==> config.mk <==
export PLATFORM = asap7
export DESIGN_NAME = thread_scheduler
export DESIGN_NICKNAME = d
export VERILOG_FILES = /design/src/rtl/thread_scheduler.sv
export SDC_FILE = /design/constraint.sdc
export NUM_CORES = 1
export LEC_CHECK = 0
export BUFFER_PORTS_ARGS = -buffer_cell BUFx2_ASAP7_75t_R
export CORE_MARGIN = 1.5
export CORE_UTILIZATION = 52
export CORNER = BC
export DETAILED_ROUTE_END_ITERATION = 16
export PLACE_DENSITY_LB_ADDON = 0.15
export SETUP_SLACK_MARGIN = 15.0
export SYNTH_ARGS = -nofsm -noshare
export SYNTH_HDL_FRONTEND = slang
export SYNTH_SLANG_ARGS = --single-unit
==> constraint.sdc <==
# times in ps, capacitances in fF
create_clock -name clk -period 250 [get_ports clk]
set_input_delay 50 -clock clk [delete_from_list [all_inputs] [get_ports clk]]
set_output_delay 50 -clock clk [all_outputs]
set_load 1 [all_outputs]
==> src/rtl/thread_scheduler.sv <==
// Round-robin issue scheduler: picks eligible threads starting at rr_ptr and
// hands them out to non-busy ALUs in ascending ALU order, tracks which threads
// have an unretired issue, and gates issue with an IDLE/RUN/DRAIN FSM.
module thread_scheduler #(
  parameter int NUM_THREADS = 4,
  parameter int NUM_ALUS    = 2,
  parameter int TID_W       = 3
) (
  input  logic                      clk,
  input  logic                      rst,
  input  logic                      en,
  input  logic [NUM_THREADS-1:0]    thr_ready,
  input  logic [NUM_THREADS-1:0]    thr_flush,
  input  logic [NUM_THREADS-1:0]    thr_done,
  input  logic [NUM_ALUS-1:0]       alu_busy,
  output logic [NUM_ALUS-1:0]       grant_valid,
  output logic [NUM_ALUS*TID_W-1:0] grant_tid,
  output logic [NUM_THREADS-1:0]    inflight,
  output logic [TID_W-1:0]          rr_ptr,
  output logic [1:0]                state
);

  localparam logic [1:0] IDLE  = 2'd0;
  localparam logic [1:0] RUN   = 2'd1;
  localparam logic [1:0] DRAIN = 2'd2;

  localparam logic [TID_W:0] NT = (TID_W+1)'(NUM_THREADS);

  logic [1:0]               state_nxt;
  logic                     run;
  logic [NUM_THREADS-1:0]   elig;
  logic [NUM_ALUS-1:0]      g_valid;
  logic [NUM_ALUS*TID_W-1:0] g_tid;
  logic [NUM_THREADS-1:0]   set_mask;
  logic [TID_W-1:0]         rr_nxt;
  logic [NUM_ALUS-1:0]      used;
  logic                     took;
  logic [TID_W:0]           sum;
  logic [TID_W:0]           nxt_sum;
  logic [TID_W-1:0]         idx;

  // FSM state register
  always_ff @(posedge clk or negedge rst) begin
    if (!rst) state <= IDLE;
    else      state <= state_nxt;
  end

  // FSM next state; the unused encoding falls back to IDLE
  always_comb begin
    state_nxt = IDLE;
    case (state)
      IDLE:    state_nxt = en ? RUN : IDLE;
      RUN:     state_nxt = en ? RUN : DRAIN;
      DRAIN:   state_nxt = en ? RUN : ((inflight == '0) ? IDLE : DRAIN);
      default: state_nxt = IDLE;
    endcase
  end

  // FSM outputs: issue is only allowed while running
  always_comb begin
    run = (state == RUN);
  end

  // A thread may issue only if ready and not retiring, flushing or already in flight
  always_comb begin
    elig = thr_ready & ~thr_flush & ~thr_done & ~inflight;
  end

  // Scan threads from rr_ptr; each eligible thread takes the lowest free, non-busy ALU
  always_comb begin
    g_valid  = '0;
    g_tid    = grant_tid;
    set_mask = '0;
    rr_nxt   = rr_ptr;
    used     = '0;
    took     = 1'b0;
    sum      = '0;
    nxt_sum  = '0;
    idx      = '0;
    for (int k = 0; k < NUM_THREADS; k++) begin
      sum = {1'b0, rr_ptr} + (TID_W+1)'(k);
      if (sum >= NT) sum = sum - NT;
      idx  = sum[TID_W-1:0];
      took = 1'b0;
      if (elig[idx]) begin
        for (int a = 0; a < NUM_ALUS; a++) begin
          if (!took && !alu_busy[a] && !used[a]) begin
            took                    = 1'b1;
            used[a]                 = 1'b1;
            g_valid[a]              = 1'b1;
            g_tid[a*TID_W +: TID_W] = idx;
            set_mask[idx]           = 1'b1;
            // later scan positions overwrite, so this ends as last granted + 1
            nxt_sum = {1'b0, idx} + 1'b1;
            if (nxt_sum >= NT) nxt_sum = nxt_sum - NT;
            rr_nxt = nxt_sum[TID_W-1:0];
          end
        end
      end
    end
  end

  // Registered grants, in-flight tracking (clear beats set) and round-robin pointer
  always_ff @(posedge clk or negedge rst) begin
    if (!rst) begin
      grant_valid <= '0;
      grant_tid   <= '0;
      inflight    <= '0;
      rr_ptr      <= '0;
    end else begin
      grant_valid <= run ? g_valid : '0;
      if (run) begin
        grant_tid <= g_tid;
        rr_ptr    <= rr_nxt;
      end
      inflight <= (inflight | (run ? set_mask : '0)) & ~(thr_done | thr_flush);
    end
  end

endmodule

==> reports/summary.txt <==
Final setup violation count -> 12
Number of buffers added on ports -> 33
Hold WS -> 18.6 ps
Critical Path Sink Type -> flip-flop
Die Y -> 10.2 microns
First-pass GRT wire length -> 1.12 mm
DIE WIDTH -> 10.2 microns
Yosys warns -> 1
Critical path type -> reg -> reg
Overflow left after global routing -> 0
CTS Buf Count -> 3
Detailed router's first-iteration violation count -> 55
Failing checks -> negative setup slack
# IOs -> 34
Critical Path Source -> rr_ptr[0]$_DFFE_PN0P_
Num rows -> 26
Worst path buffer plus inverter count -> 2
Slew Limit Fails -> 0
CORE AREA -> 50.4 sq um
CP required -> 271 ps
Top-count cell post-synth -> INVx1
Register area share after synthesis -> 23.8%
Status -> finished, violations left
Synth Area per Inst -> 0.119 sq um
Fraction of layout cells with a size suffix above 1 -> 47.7%
Largest net degree at the start of global routing -> 18
Worst R2R Path Depth -> 10
Most frequent cells after synthesis -> INVx1 (23), AO21x1 (21), NAND2x1 (18), OR3x1 (18), DFFASRHQNx1 (17)
Via Count -> 2,718
Antenna diodes -> 0
WP data arrival -> 298 ps
Async S/R FF share, synth -> 100%
Clock Tree Buf Depth -> 2
Comb power frac -> 77.7%
Routability cong. -> 0.535
Power Dens Cells -> 23,700 nW/um^2
Worst skew pair latency -> 34 ps
DR DRC count -> 0
FF-to-FF setup slack -> -27 ps
Setup ws final -> -26.9 ps
CP top delay family -> compound AO/OA/AOI/OAI gates
Worst slew margin -> 73.1%
Drt total wl -> 733 microns
Most common cell on crit path -> BUFx6f
Peak VDD IR -> 0.00427 V
Reg2reg start -> rr_ptr[0]$_DFFE_PN0P_
Worst path depth -> 10
WL per Instance -> 1.92 microns
NumNets Final -> 347
Net Sw Frac -> 42.4%
Pre-Repair DR Iteration Count -> 4
Clock-pin slew on the worst setup and hold paths -> 24 ps
Period minus WS final -> 277 ps
Vias/cell -> 7.13
Hold buffer count at cts -> 0
Post-Route Setup TNS -> -270 ps
Fillers -> 300
#FFs+latches synth -> 17
Routed Antenna Nets -> 0
P_leak -> 24.4 nW
Seq pwr share -> 15.9%
Final hold vios -> 0
CP max FO -> 8
H-tree depth -> 1
Synth-to-Final Area Change -> 36.6%
Part of the power in the clock network -> 6.4%
Total GRT Usage -> 8.46%
Worst path slowest cell -> DFFASRHQNx1
Dominant synthesized flop cell -> DFFASRHQNx1
DPL Wire Length -> 579 microns
Slowest stage delay, CP -> 58 ps
CTS tree -> done
Hold Path Class -> in -> reg
Period utilisation layout -> 111%
Finished Layout Cells -> 381
Unique cell type count in the Yosys netlist -> 38
Synth Instances -> 227
Yosys top cell by area -> DFFASRHQNx1
Critical path, cell by cell -> BUFx6f -> NOR2x2 -> AO33x2 -> AO211x2 -> BUFx6f -> OR3x1 -> AO21x1 -> AO21x2 -> AND4x1 -> XNOR2x2
Initial Util -> 53.8%
Vias in the first global route -> 2,378
Slew @ Worst Pin -> 86.1 ps
Top-area cell type share of the netlist area -> 23.8%
Clock Skew -> 3.22 ps
CP endpoint -> rr_ptr[1]$_DFFE_PN0P_
Num Clock Sinks -> 17
R2r endpoint -> rr_ptr[1]$_DFFE_PN0P_
Max-Cap Viols -> 0
Startpoint Class -> flip-flop
Max Clock Freq -> 3610 MHz
Top post-synthesis cells by area -> DFFASRHQNx1 (24%), AO21x1 (6.8%), NAND2x1 (5.8%), OR3x1 (5.8%), OA21x2 (5.3%)
Die ar. -> 104 sq um
Root Driver -> BUFx2
Switching Power -> 0.372 mW
Placed cells -> 372
Int Pwr -> 0.507 mW
RSZ-0062 raised after global routing -> yes
Post-synth design cell area -> 27.1 sq um
cell type report:
type | instances | area, sq um | share of cell area [%]
multi-input combinational | 175 | 18.7 | 50.6
timing repair buffer | 92 | 8.21 | 22.2
sequential | 17 | 6.44 | 17.4
tap | 52 | 1.52 | 4.09
inverter | 24 | 1.08 | 2.91
tie | 17 | 0.744 | 2.01
clock buffer | 4 | 0.292 | 0.787
sequential cells by signal, summed over array words and instances (netlist names):
| register | cells |
|---|---|
| grant_tid | 6 |
| inflight | 4 |
| rr_ptr | 3 |
| grant_valid | 2 |
| state | 2 |
kinds of logic after synthesis:
family                   share of synthesized area, %
AO/OA/AOI/OAI                                    36.5
flip-flops                                       23.8
XOR/XNOR                                         1.18
other                                           0.161
buffers and inverters                            7.47
AND/OR/NAND/NOR                                  29.9
adder cells (fa/ha/maj)                         0.968
worst register-to-register path: cells and delay by family (launching register included):
kind | cells | stage delay [ps]
flip-flops | 1 | 58
AND/OR/NAND/NOR | 3 | 46
buffers and inverters | 2 | 37
XOR/XNOR | 1 | 21
AO/OA/AOI/OAI | 4 | 103
power groups by stage:
stage | Sequential [mW] | Clock [mW] | Combinational, mW
after floorplan | 0.144 | 0 | 0.442
after global placement | 0.142 | 0 | 0.654
after detailed placement | 0.142 | 0 | 0.659
after CTS | 0.140 | 0.0558 | 0.672
after global routing | 0.142 | 0.0585 | 0.705
final | 0.140 | 0.0560 | 0.683
how the worst min path moves through the flow:
stage | start | endpoint | slack (ps) | depth (start not counted)
floorplan | rst | grant_tid[0]$_DFFE_PN0P_ | 33 | 0
global placement | grant_tid[2]$_DFFE_PN0P_ | grant_tid[2]$_DFFE_PN0P_ | 42 | 1
detailed placement | grant_tid[2]$_DFFE_PN0P_ | grant_tid[2]$_DFFE_PN0P_ | 41 | 1
CTS | en | state[1]$_DFF_PN0_ | 19 | 2
global route | en | state[1]$_DFF_PN0_ | 18 | 2
finish | en | state[1]$_DFF_PN0_ | 19 | 2
placed cells by master, fill, tap and decap left out, types with 2 or more instances in the layout:
cell type     n
AND2x2       14
AND2x4        2
AND3x1        8
AND4x1        5
AO21x1       21
AO21x2        2
AO31x2        2
AO32x1        7
AOI21x1       6
AOI221x1      3
AOI22x1       4
BUFx2        37
BUFx3        48
BUFx6f       11
DFFASRHQNx1  17
INVx1        23
MAJx2         2
NAND2x1      18
NOR2x1        6
NOR2x2        2
OA211x2       8
OA21x2       14
OA22x2        2
OAI21x1       7
OAI22x1       3
OR2x2         7
OR3x1        18
OR4x1         3
OR5x1         2
TIEHIx1      17
XNOR2x2       2
through the flow:
| step | cell area [sq um] | worst slack (ps) | util, % | power [mW] |
|---|---|---|---|---|
| after floorplan | 27.8 | -18.2 | - | 0.586 |
| after global placement | 36.1 | -23.8 | 71.7 | 0.797 |
| after detailed placement | 36.1 | -23.7 | 71.7 | 0.801 |
| after CTS | 36.8 | -22.8 | 73.0 | 0.867 |
| after global routing | 37.0 | -31.6 | 73.5 | 0.905 |
| final | 37.0 | -26.9 | 73.5 | 0.879 |
layer usage:
| metal | track usage, % | share of wire [%] | routed length [microns] | up-vias |
|---|---|---|---|---|
| M1 | - | - | - | 1017 |
| M2 | 20.3 | 36 | 262 | 1453 |
| M3 | 17.3 | 48 | 355 | 228 |
| M4 | 1.23 | 13 | 93 | 20 |
| M5 | 1.82 | 3.0 | 22 | 0 |
| M6 | 0 | 0 | 0 | 0 |
| M7 | 0 | 0 | 0 | - |
what timing repair did:
action | 4_1_cts | 5_1_grt
setup endpoints to repair | 12 | 12
resized for setup | 2 | 2
pin swaps | 9 | 7
setup buffers | 4 | 0
gates cloned | 0 | 1
(Power assumes the default switching activity.)
